==> src/rtl/rx_frame_pkg.sv <==
// Shared types and helpers for the UART receive controller (rx_frame_ctrl).
// The optional parity stage is built only when RX_PARITY_EN is defined.
package rx_frame_pkg;

    typedef enum logic [2:0] {
        IDLE   = 3'd0,
        START  = 3'd1,
        DATA   = 3'd2,
        PARITY = 3'd3,
        STOP   = 3'd4,
        SAVE   = 3'd5
    } rx_state_t;

    // Offset from the start edge to the centre of the start bit.
    function automatic int half_period(input int clks_per_bit);
        return clks_per_bit / 2;
    endfunction

endpackage

==> src/rtl/rx_bit_timer.sv <==
// Down-counting bit timer: loads a half or a full bit period and flags the
// cycle in which the count has run out, which is the sample point.
module rx_bit_timer
    import rx_frame_pkg::*;
#(
    parameter int CLKS_PER_BIT = 16
) (
    input  logic clk,
    input  logic n_rst,
    input  logic load_i,
    input  logic half_i,
    input  logic en_i,
    output logic sample_tick_o
);

    localparam int TW = $clog2(CLKS_PER_BIT);
    localparam logic [TW-1:0] FULL_LOAD = TW'(CLKS_PER_BIT - 1);
    localparam logic [TW-1:0] HALF_LOAD = TW'(half_period(CLKS_PER_BIT) - 1);

    logic [TW-1:0] count_q, count_d;

    always_comb begin
        count_d = count_q;
        if (load_i) begin
            count_d = half_i ? HALF_LOAD : FULL_LOAD;
        end else if (en_i && (count_q != '0)) begin
            count_d = count_q - 1'b1;
        end
    end

    always_ff @(posedge clk or negedge n_rst) begin
        if (!n_rst) begin
            count_q <= '0;
        end else begin
            count_q <= count_d;
        end
    end

    assign sample_tick_o = en_i && (count_q == '0);

endmodule

==> src/rtl/rx_frame_ctrl.sv <==
// UART receive controller: start detect, bit sampling, one-entry output
// buffer with framing/parity/overrun flags. Parity stage under RX_PARITY_EN.
module rx_frame_ctrl
    import rx_frame_pkg::*;
#(
    parameter int DATA_BITS    = 8,
    parameter int STOP_BITS    = 1,
    parameter int CLKS_PER_BIT = 16
) (
    input  logic                 clk,
    input  logic                 n_rst,
    input  logic                 serial_in,
    input  logic                 parity_odd,
    input  logic                 data_read,
    output logic [DATA_BITS-1:0] rx_data,
    output logic                 data_ready,
    output logic                 framing_error,
    output logic                 parity_error,
    output logic                 overrun_error,
    output logic                 busy
);

    localparam int CW = $clog2(DATA_BITS + 1);
    localparam logic [CW-1:0] LAST_DATA = CW'(DATA_BITS - 1);
    localparam logic [CW-1:0] LAST_STOP = CW'(STOP_BITS - 1);

    rx_state_t            state_q, state_d;
    logic                 prev_serial_q;
    logic [CW-1:0]        bit_cnt_q, bit_cnt_d;
    logic [DATA_BITS-1:0] shift_q, shift_d;
    logic                 frame_err_q, frame_err_d;
    logic [DATA_BITS-1:0] rx_data_q, rx_data_d;
    logic                 data_ready_q, data_ready_d;
    logic                 framing_error_q, framing_error_d;
    logic                 overrun_error_q, overrun_error_d;
`ifdef RX_PARITY_EN
    logic                 par_err_q, par_err_d;
    logic                 parity_error_q, parity_error_d;
`else
    logic                 unused_parity_odd;
    assign unused_parity_odd = parity_odd;
`endif

    logic timer_load, timer_half, timer_en, sample_tick, start_edge;

    rx_bit_timer #(.CLKS_PER_BIT(CLKS_PER_BIT)) u_timer (
        .clk          (clk),
        .n_rst        (n_rst),
        .load_i       (timer_load),
        .half_i       (timer_half),
        .en_i         (timer_en),
        .sample_tick_o(sample_tick)
    );

    assign start_edge = (state_q == IDLE) && !serial_in && prev_serial_q;
    assign timer_en   = (state_q != IDLE) && (state_q != SAVE);

    always_comb begin
        state_d     = state_q;
        bit_cnt_d   = bit_cnt_q;
        shift_d     = shift_q;
        frame_err_d = frame_err_q;
        timer_load  = 1'b0;
        timer_half  = 1'b0;
`ifdef RX_PARITY_EN
        par_err_d   = par_err_q;
`endif
        case (state_q)
            IDLE: begin
                if (start_edge) begin
                    state_d     = START;
                    timer_load  = 1'b1;
                    timer_half  = 1'b1;
                    bit_cnt_d   = '0;
                    frame_err_d = 1'b0;
                end
            end
            START: begin
                // A line already back high at mid start bit was a glitch.
                if (sample_tick) begin
                    timer_load = 1'b1;
                    state_d    = serial_in ? IDLE : DATA;
                end
            end
            DATA: begin
                if (sample_tick) begin
                    timer_load = 1'b1;
                    shift_d    = {serial_in, shift_q[DATA_BITS-1:1]};
                    if (bit_cnt_q == LAST_DATA) begin
                        bit_cnt_d = '0;
`ifdef RX_PARITY_EN
                        state_d   = PARITY;
`else
                        state_d   = STOP;
`endif
                    end else begin
                        bit_cnt_d = bit_cnt_q + 1'b1;
                    end
                end
            end
            PARITY: begin
`ifdef RX_PARITY_EN
                if (sample_tick) begin
                    timer_load = 1'b1;
                    par_err_d  = ((^shift_q) ^ serial_in) != parity_odd;
                    state_d    = STOP;
                end
`else
                state_d = IDLE;
`endif
            end
            STOP: begin
                if (sample_tick) begin
                    timer_load = 1'b1;
                    if (!serial_in) begin
                        frame_err_d = 1'b1;
                    end
                    if (bit_cnt_q == LAST_STOP) begin
                        state_d = SAVE;
                    end else begin
                        bit_cnt_d = bit_cnt_q + 1'b1;
                    end
                end
            end
            SAVE:    state_d = IDLE;
            default: state_d = IDLE;
        endcase
    end

    // Handshake: data_ready stays high until a cycle with data_read=1, which
    // retires the buffer (and its flags) on the following edge.
    always_comb begin
        rx_data_d       = rx_data_q;
        data_ready_d    = data_ready_q;
        framing_error_d = framing_error_q;
        overrun_error_d = overrun_error_q;
`ifdef RX_PARITY_EN
        parity_error_d  = parity_error_q;
`endif
        if (data_read && data_ready_q) begin
            data_ready_d    = 1'b0;
            overrun_error_d = 1'b0;
`ifdef RX_PARITY_EN
            parity_error_d  = 1'b0;
`endif
        end
        if (state_q == SAVE) begin
            if (frame_err_q) begin
                framing_error_d = 1'b1;
            end else begin
                rx_data_d       = shift_q;
                data_ready_d    = 1'b1;
                framing_error_d = 1'b0;
`ifdef RX_PARITY_EN
                parity_error_d  = par_err_q;
`endif
                if (data_ready_q && !data_read) begin
                    overrun_error_d = 1'b1;
                end
            end
        end
    end

    always_ff @(posedge clk or negedge n_rst) begin
        if (!n_rst) begin
            state_q         <= IDLE;
            prev_serial_q   <= 1'b1;
            bit_cnt_q       <= '0;
            shift_q         <= '0;
            frame_err_q     <= 1'b0;
            rx_data_q       <= '0;
            data_ready_q    <= 1'b0;
            framing_error_q <= 1'b0;
            overrun_error_q <= 1'b0;
`ifdef RX_PARITY_EN
            par_err_q       <= 1'b0;
            parity_error_q  <= 1'b0;
`endif
        end else begin
            state_q         <= state_d;
            prev_serial_q   <= serial_in;
            bit_cnt_q       <= bit_cnt_d;
            shift_q         <= shift_d;
            frame_err_q     <= frame_err_d;
            rx_data_q       <= rx_data_d;
            data_ready_q    <= data_ready_d;
            framing_error_q <= framing_error_d;
            overrun_error_q <= overrun_error_d;
`ifdef RX_PARITY_EN
            par_err_q       <= par_err_d;
            parity_error_q  <= parity_error_d;
`endif
        end
    end

    assign rx_data       = rx_data_q;
    assign data_ready    = data_ready_q;
    assign framing_error = framing_error_q;
    assign overrun_error = overrun_error_q;
    assign busy          = (state_q != IDLE);
`ifdef RX_PARITY_EN
    assign parity_error  = parity_error_q;
`else
    assign parity_error  = 1'b0;
`endif

endmodule

==> config.mk <==
export PLATFORM = asap7
export DESIGN_NAME = rx_frame_ctrl
export DESIGN_NICKNAME = d
export VERILOG_FILES = /design/src/rtl/rx_frame_pkg.sv /design/src/rtl/rx_bit_timer.sv /design/src/rtl/rx_frame_ctrl.sv
export SDC_FILE = /design/constraint.sdc
export NUM_CORES = 1
export LEC_CHECK = 0
export CAP_MARGIN = 10
export CORE_MARGIN = 0.75
export CORE_UTILIZATION = 36
export CORNER = BC
export CTS_CLUSTER_SIZE = 30
export DETAILED_ROUTE_END_ITERATION = 16
export DONT_BUFFER_PORTS = 1
export PLACE_DENSITY = 0.56
export SLEW_MARGIN = 5
export SYNTH_ARGS = -nofsm -noshare
export SYNTH_HDL_FRONTEND = slang
export SYNTH_SLANG_ARGS = --single-unit
==> constraint.sdc <==
# times in ps, capacitances in fF
create_clock -name clk -period 510 [get_ports clk]
set_input_delay 25.5 -clock clk [delete_from_list [all_inputs] [get_ports clk]]
set_output_delay 25.5 -clock clk [all_outputs]
set_load 2 [all_outputs]
==> results.toml, run 1 <==
[clocking]
ctsHoldBuffers = 4
cts_setup_buffers = 0
clock-root-buffer = "BUFx2"
clk_latency_ps = 36
cts_resized = 0
clock-sinks = 32
cts_buffers = 5
cts_tree = "built"
clkTransAtPathRegs_ps = 21
htree_levels = 2
clockBufferDepth = 2

[pwr]
swShare_pct = 38.5
power.net_switching_mw = 0.151
pwr-share-comb_pct = 45.5
peakVddDrop_mv = 2.50
p_per_area_nw_per_um2 = 13800
p_int_mw = 0.241
clock_power_share_pct = 15.5
p_seq_share_pct = 39.0
p_leak_nw = 13.5

[yosys]
synth.avg_cell_area_um2 = 0.148
seq_area_frac_synth_pct = 49.0
synthFlopType = "DFFASRHQNx1"
synth_area_leaders = "DFFASRHQNx1, AOI21x1, NAND2x1, AND2x2, OA21x2"
ys_async_sr_fraction_pct = 100
synth_seq_cells = 32
yosysWarnings = 1
synth_top_area_share_pct = 49.0
netlist_instances = 167
synth.distinct_cells = 30
yosysTopAreaCell = "DFFASRHQNx1"
synth_area_um2 = 24.8

[critical_path]
start_kind = "register"
cp.arrival_ps = 236
end_kind = "register"
worstReg2RegStart = "state_q[1]"
cp_max_fo = 12
cp.required_ps = 535
r2r_end = "bit_cnt_q[3]"
timing_worst_setup_path_type = "reg -> reg"
r2r_cells = 5
r2r_slack_ps = 299

[drt]
via_per_inst = 5.73
routed.top_layer = "M5"
wl_m3_um = 189
routedLengthm2_um = 152
drt_iter0_drc = 10
dr.pass1.iters = 3
drc = 0
drt-total-wl_um = 373
num_vias = 1512
ant_nets = 0
wl_m4_um = 24
drt-wirelength-per-cell_um = 1.41

[place]
gp_congestion = 0.514
post-dp-hpwl_um = 264
numPortBuffers = 0
place_ws_ps = 303

[layout]
synthToLayoutAreaGrowth_pct = 14.1
nets = 209
drive_gt1_share_pct = 28.4
fillers = 339
diodes = 0

[hold_path]
hold_path_class = "in -> async"

[sta]
min_period_ps = 211
setup_ws_ps = 299
rsz0062_at_grt = "false"
final_hold_viol_count = 2
setup_viol = 0
fin_setup_tns_ps = 0
post-route-period-util_pct = 41.4
worst_pin_slew_ps = 122
finClkSkew_ps = 3.17
relSlewSlack_pct = 62.0
maxClockFrequency_mhz = 4740
timing.hold.ws_ps = -1.22
report.final.slew_viol_count = 0

[die]
fp.coreArea_um2 = 66.9
dieArea_um2 = 95.9
die_x_um = 9.80
rows = 30
io_pins = 18
die_h_um = 9.80
initial_core_util_pct = 37.0

[global_routing]
grt_remaining_overflow = 0
grtUsageTotal_pct = 4.96
grt_pass1_wl_um = 625
grt_max_degree = 33
grt_pass1_vias = 1435

[status]
status = "complete, but fails checks"
violations = "hold timing"

[flow_run]
cap_viol_max_count = 0
power groups by stage:
stage	combinational [mW]	sequential, mW	clock [mW]
final	0.178	0.153	0.0607
after global routing	0.186	0.155	0.0650
after CTS	0.178	0.152	0.0625
after detailed placement	0.175	0.155	0
after global placement	0.173	0.154	0
after floorplan	0.183	0.142	0
logic make-up (layout without fill, tap and decap cells):
kind of cell / Yosys count / in the layout / share of synthesized area [%]
AO/OA/AOI/OAI: 44 / 44 / 19.2
XOR/XNOR: 4 / 4 / 2.65
buffers and inverters: 24 / 30 / 6.00
flip-flops: 32 / 32 / 49.0
other: 2 / 33 / 0.353
AND/OR/NAND/NOR: 61 / 61 / 22.8
state kept, by name, indices dropped and copies added, names as in the netlist:
name / cells
overrun_error: 1
data_ready: 1
frame_err_q: 1
u_timer.count_q: 4
prev_serial_q: 1
framing_error: 1
bit_cnt_q: 4
shift_q: 8
rx_data: 8
state_q: 3
worst max path at each step:
| stage | from | endpoint | slack [ps] |
|---|---|---|---|
| 6_report | state_q[1] | bit_cnt_q[3] | 299 |
| 5_1_grt | state_q[1] | bit_cnt_q[3] | 294 |
| 4_1_cts | state_q[1] | bit_cnt_q[3] | 301 |
| 3_5_place_dp | state_q[1] | bit_cnt_q[3] | 303 |
| 3_3_place_gp | state_q[1] | bit_cnt_q[3] | 303 |
| 2_1_floorplan | u_timer.count_q[0] | state_q[0] | 333 |
cells in the mapped netlist (2+ instances only):
cell         count
AND4x1           3
INVx1           18
AO21x1           7
OA21x2          12
DFFASRHQNx1     32
XNOR2x2          3
OAI21x1          3
AND2x2          14
OR3x1            3
AO21x2           5
AOI21x1         13
NOR2x1           7
AND3x1           4
BUFx6f           3
AND2x4           3
OR4x1            2
BUFx2            2
OR2x2            5
NAND2x1         17
area by class of cell:
cell class / instances / area [um^2] / area share (%)
repair buffers: 5 / 0.365 / 1.29
tie cells: 33 / 1.44 / 5.11
inverters: 18 / 0.787 / 2.79
multi-input cells: 109 / 11.1 / 39.2
well taps: 60 / 1.75 / 6.19
clock buffers: 7 / 0.714 / 2.53
flip-flops and latches: 32 / 12.1 / 42.9
through the flow:
stage               cell area (um^2)  std cells  power, mW  util [%]  hold WS (ps)
floorplan                       26.1        198      0.325         -        -0.292
global placement                27.2        252      0.327      40.6          8.34
detailed placement              27.2        252      0.329      40.6          8.05
CTS                             28.2        263      0.392      42.1          1.25
global route                    28.3        264      0.406      42.2          3.83
finish                          28.3        264      0.391      42.2         -1.22
cell usage in the layout, fill, tap and decap left out, drive strengths merged:
master	synthesis	layout
AO22	1	1
TIEHI	1	32
OA21	12	12
OA211	1	1
XNOR2	3	3
BUF	6	12
OR3	4	4
OR4	2	2
XOR2	1	1
AND4	4	4
AOI22	1	1
NAND2	17	17
DFFASRHQN	32	32
AOI21	13	13
INV	18	18
AND2	17	17
AO21	12	12
NOR2	7	7
AND3	4	4
OR2	6	6
TIELO	1	1
OAI22	1	1
OAI21	3	3
critical path: stages (launching register included):
cell and delay [ps]:
DFFASRHQNx1 76, XOR2x1 35, AND2x4 22, AOI22x1 26, AO22x1 24, AO21x2 15
routing by layer:
layer	up-vias	track usage, %
M1	580	-
M2	864	11.0
M3	58	10.1
M4	10	1.93
M5	0	1.18
M6	0	0
M7	-	0
Note: power is estimated with default switching activity, not from simulation.
==> inputs of run 2 (changes only) <==
--- a/config.mk
+++ b/config.mk
@@ -12,7 +12,7 @@
 export CTS_CLUSTER_SIZE = 30
 export DETAILED_ROUTE_END_ITERATION = 16
 export DONT_BUFFER_PORTS = 1
-export PLACE_DENSITY = 0.56
+export PLACE_DENSITY = 0.57
 export SLEW_MARGIN = 5
 export SYNTH_ARGS = -nofsm -noshare
 export SYNTH_HDL_FRONTEND = slang
==> constraint.sdc (replaced) <==
# times in ps, capacitances in fF
create_clock -name clk -period 185 [get_ports clk]
set_input_delay 9.25 -clock clk [delete_from_list [all_inputs] [get_ports clk]]
set_output_delay 9.25 -clock clk [all_outputs]
set_load 2 [all_outputs]
==> run 2 against run 1 <==
- the run now ends clean
- cell area increased by 8.0%
- first-iteration DRC count rose by 70%
- maximum frequency grew 20%
- clock skew rose by 0.58 ps
- non-clock buffer count increased by 25
- setup slack got worse by 290 ps
- routed wire length is 5.1% higher
- clock power rose to 2.9 times the previous value
- clock-buffer cell count stayed put
- critical path type unchanged
- critical endpoint is now overrun_error
- largest cell class unchanged
==> results.toml, run 2 (synthesis gave the netlist of run 1 again) <==
[status]
status = "finished clean"

[place]
post-dp-hpwl_um = 279
placed_cells = 269
place_ws_ps = 12.7
numPortBuffers = 0
place_area_um2 = 28.8
gp_congestion = 0.522

[clocking]
clkTransAtPathRegs_ps = 24
ctsHoldBuffers = 12
cts_resized = 0
clk_latency_ps = 38
cts_setup_buffers = 0
clock-sinks = 32
cts_tree = "built"
clock-root-buffer = "BUFx2"
clockBufferDepth = 2
htree_levels = 2
cts_buffers = 5

[die]
die_x_um = 9.80
fp.coreArea_um2 = 66.9
dieArea_um2 = 95.9
die_h_um = 9.80
initial_core_util_pct = 37.0
io_pins = 18
rows = 30

[layout]
diodes = 0
mostFrequentLayoutCells = "DFFASRHQNx1, TIEHIx1, BUFx2"
drive_gt1_share_pct = 36.5
final_cell_area_um2 = 30.5
synthToLayoutAreaGrowth_pct = 23.3
fillers = 367
nets = 234
instances_no_fill = 290

[sta]
setup_viol = 0
min_period_ps = 176
worst_pin_slew_ps = 74.0
timing.hold.ws_ps = 1.40
finClkSkew_ps = 3.74
fin_setup_tns_ps = 0
rsz0062_at_grt = "false"
report.final.slew_viol_count = 0
setup_ws_ps = 9.11
final_hold_viol_count = 0
maxClockFrequency_mhz = 5690
post-route-period-util_pct = 95.1
relSlewSlack_pct = 76.9

[critical_path]
worstReg2RegStart = "state_q[1]"
cp.arrival_ps = 200
cp_max_fo = 14
start_kind = "register"
cp.required_ps = 210
end_kind = "register"
r2r_cells = 5
r2r_end = "overrun_error"
timing_worst_setup_path_type = "reg -> reg"
r2r_slack_ps = 9

[drt]
num_vias = 1603
drt-total-wl_um = 392
ant_nets = 0
via_per_inst = 5.53
dr.pass1.iters = 2
drt_iter0_drc = 17
drc = 0
drt-wirelength-per-cell_um = 1.35

[pwr]
p_leak_nw = 16.0
p_per_area_nw_per_um2 = 38500
peakVddDrop_mv = 7.34

[hold_path]
hold_path_class = "in -> async"

[global_routing]
grt_remaining_overflow = 0
grt_pass1_vias = 1509
grt_pass1_wl_um = 687
grt_max_degree = 22
grtUsageTotal_pct = 5.55

[flow_run]
cap_viol_max_count = 0
## run 2: worst max-delay path by stage
| stage | slack (ps) | cells after the start | endpoint | startpoint |
|---|---|---|---|---|
| floorplan | 8 | 5 | state_q[0] | u_timer.count_q[0] |
| global placement | 14 | 6 | rx_data[3] | state_q[1] |
| detailed placement | 13 | 6 | rx_data[3] | state_q[1] |
| CTS | 9 | 7 | shift_q[7] | u_timer.count_q[2] |
| global route | 1 | 7 | shift_q[7] | u_timer.count_q[2] |
| finish | 9 | 5 | overrun_error | state_q[1] |
## run 2: final cells by class
cell class              instances  area (um^2)  area share (%)
clock inverters                 1       0.0729           0.239
clock buffers                   7        0.671            2.20
inverters                      18        0.787            2.58
repair buffers                 30         2.61            8.55
tie cells                      33         1.44            4.73
well taps                      60         1.75            5.73
multi-input cells             109         11.1            36.2
flip-flops and latches         32         12.1            39.7
## run 2: worst max-delay path: stages, from the launching register on
cell and delay (ps):
DFFASRHQNx1 56, BUFx3 23, AND3x1 23, AND2x4 24
AO21x1 17, OA21x2 16
## run 2: per-layer routing
metal / part of all wire, % / GRT usage, % / wire length, um / up-vias
M4: 6.4 / 2.01 / 25 / 11
M6: 0 / 0 / 0 / 0
M1: - / - / - / 632
M3: 49 / 10.3 / 191 / 64
M5: 2.3 / 1.36 / 9 / 0
M7: 0 / 0 / 0 / -
M2: 42 / 13.5 / 165 / 896
## run 2: report_power, final
| group | leakage, nW | internal [mW] | total [mW] | switching, mW |
|---|---|---|---|---|
| registers | 3.45 | 0.330 | 0.377 | 0.0477 |
| logic | 12.0 | 0.324 | 0.623 | 0.299 |
| clock network | 0.538 | 0.0825 | 0.174 | 0.0916 |
## run 2: stage by stage
stage | utilization [%] | power [mW]
6_report | 45.6 | 1.17
5_1_grt | 45.6 | 1.23
4_1_cts | 45.5 | 1.18
3_5_place_dp | 43.1 | 0.993
3_3_place_gp | 43.1 | 0.993
2_1_floorplan | - | 0.895
==> inputs of run 3 (changes only) <==
--- a/config.mk
+++ b/config.mk
@@ -12,6 +12,7 @@
 export CTS_CLUSTER_SIZE = 30
 export DETAILED_ROUTE_END_ITERATION = 16
 export DONT_BUFFER_PORTS = 1
+export MAX_ROUTING_LAYER = M5
 export PLACE_DENSITY = 0.57
 export SLEW_MARGIN = 5
 export SYNTH_ARGS = -nofsm -noshare
==> run 3 against run 2 <==
- core utilization decreased by 0.15 points
- die area is the same
- clock skew decreased by 0.79 ps
- maximum frequency down 0.55%
- clock-buffer cell count is the same
==> results.toml, run 3 (synthesis gave the netlist of run 1 again) <==
[status]
status = "finished clean"

[drt]
ant_nets = 0
via_per_inst = 5.51
drt-total-wl_um = 387
drt_iter0_drc = 27
drt-wirelength-per-cell_um = 1.34
dr.pass1.iters = 4
num_vias = 1587
drc = 0

[sta]
report.final.slew_viol_count = 0
rsz0062_at_grt = "false"
relSlewSlack_pct = 69.4
final_hold_viol_count = 0
post-route-period-util_pct = 95.6
min_period_ps = 177
fin_setup_tns_ps = 0
finClkSkew_ps = 2.95
maxClockFrequency_mhz = 5650
worst_pin_slew_ps = 98.0
setup_viol = 0

[clocking]
clock-root-buffer = "BUFx2"
clock-sinks = 32
cts_setup_buffers = 0
clk_latency_ps = 37
cts_tree = "built"
cts_buffers = 5
clockBufferDepth = 2
clkTransAtPathRegs_ps = 22
htree_levels = 2

[critical_path]
cp.arrival_ps = 201
r2r_cells = 5
cp.required_ps = 209
end_kind = "register"
cp_max_fo = 14
timing_worst_setup_path_type = "reg -> reg"
r2r_slack_ps = 8
start_kind = "register"
r2r_end = "overrun_error"
worstReg2RegStart = "state_q[1]"

[die]
fp.coreArea_um2 = 66.9
die_x_um = 9.80
die_h_um = 9.80
initial_core_util_pct = 37.0
dieArea_um2 = 95.9
rows = 30
io_pins = 18

[global_routing]
m4_usage_pct = 2.10
grt_remaining_overflow = 0
grt_pass1_wl_um = 680
grt_max_degree = 30
busiest_layer = "M2"
grtUsageTotal_pct = 7.16
grtUsagem3_pct = 10.3
use_m2_pct = 13.0
grt_pass1_vias = 1539

[layout]
seqCellArea_um2 = 12.1
multiInputGateArea_um2 = 11.1
synthToLayoutAreaGrowth_pct = 22.8
diodes = 0
instances_no_fill = 288
nets = 233
fillers = 367
mostFrequentLayoutCells = "DFFASRHQNx1, TIEHIx1, INVx1"
drive_gt1_share_pct = 36.0

[pwr]
p_total_mw = 1.17
peakVddDrop_mv = 6.78
p_leak_nw = 15.9
p_per_area_nw_per_um2 = 38500

[hold_path]
hold_path_class = "in -> async"

[flow_run]
cap_viol_max_count = 0

[place]
gp_congestion = 0.541
post-dp-hpwl_um = 275
placed_cells = 269
numPortBuffers = 0
## run 3: how the worst max path moves through the flow
stage / from / endpoint / cells past startpoint
floorplan: u_timer.count_q[0] / state_q[0] / 5
global placement: state_q[1] / rx_data[3] / 6
detailed placement: state_q[1] / rx_data[3] / 6
CTS: state_q[1] / rx_data[3] / 6
global route: state_q[1] / rx_data[2] / 6
finish: state_q[1] / overrun_error / 5
## run 3: cell type report
cell class,instances,share of cell area (%)
inverters,18,2.59
repair buffers,29,8.34
multi-input cells,109,36.4
flip-flops and latches,32,39.9
clock buffers,7,2.35
tie cells,33,4.74
well taps,60,5.75
## run 3: metrics by stage
step	cell area (um^2)	util, %	setup slack [ps]	hold slack [ps]
after global routing	30.4	45.5	3.74	9.19
after CTS	30.4	45.4	8.48	0.781
after global placement	28.8	43.1	13.5	-8.51
final	30.4	45.5	8.13	7.30
after detailed placement	28.8	43.1	12.3	-8.55
after floorplan	26.1	-	7.61	-16.5
## run 3: per-layer routing
metal / routed length [um] / vias up / share of wire [%]
M1: - / 628 / -
M2: 170 / 901 / 44
M3: 185 / 44 / 48
M4: 20 / 14 / 5.2
M5: 11 / 0 / 2.8
M6: 0 / 0 / 0
M7: 0 / - / 0
## run 3: critical path, stage by stage, from the launching register on
cell,delay (ps)
DFFASRHQNx1,56
BUFx3,23
AND3x1,23
AND2x4,24
AO21x1,17
OA21x2,16
## run 3: power breakdown
part / switching, mW / total [mW] / leakage [nW] / internal (mW)
Sequential: 0.0477 / 0.378 / 3.45 / 0.330
Combinational: 0.299 / 0.620 / 11.9 / 0.321
Clock: 0.0873 / 0.172 / 0.522 / 0.0848
Total: 0.434 / 1.17 / 15.9 / 0.736
## run 3: repair_timing
item / CTS / global route
hold endpoints to repair: 39 / 1
hold buffers: 11 / 1
resized for setup: 0 / 0
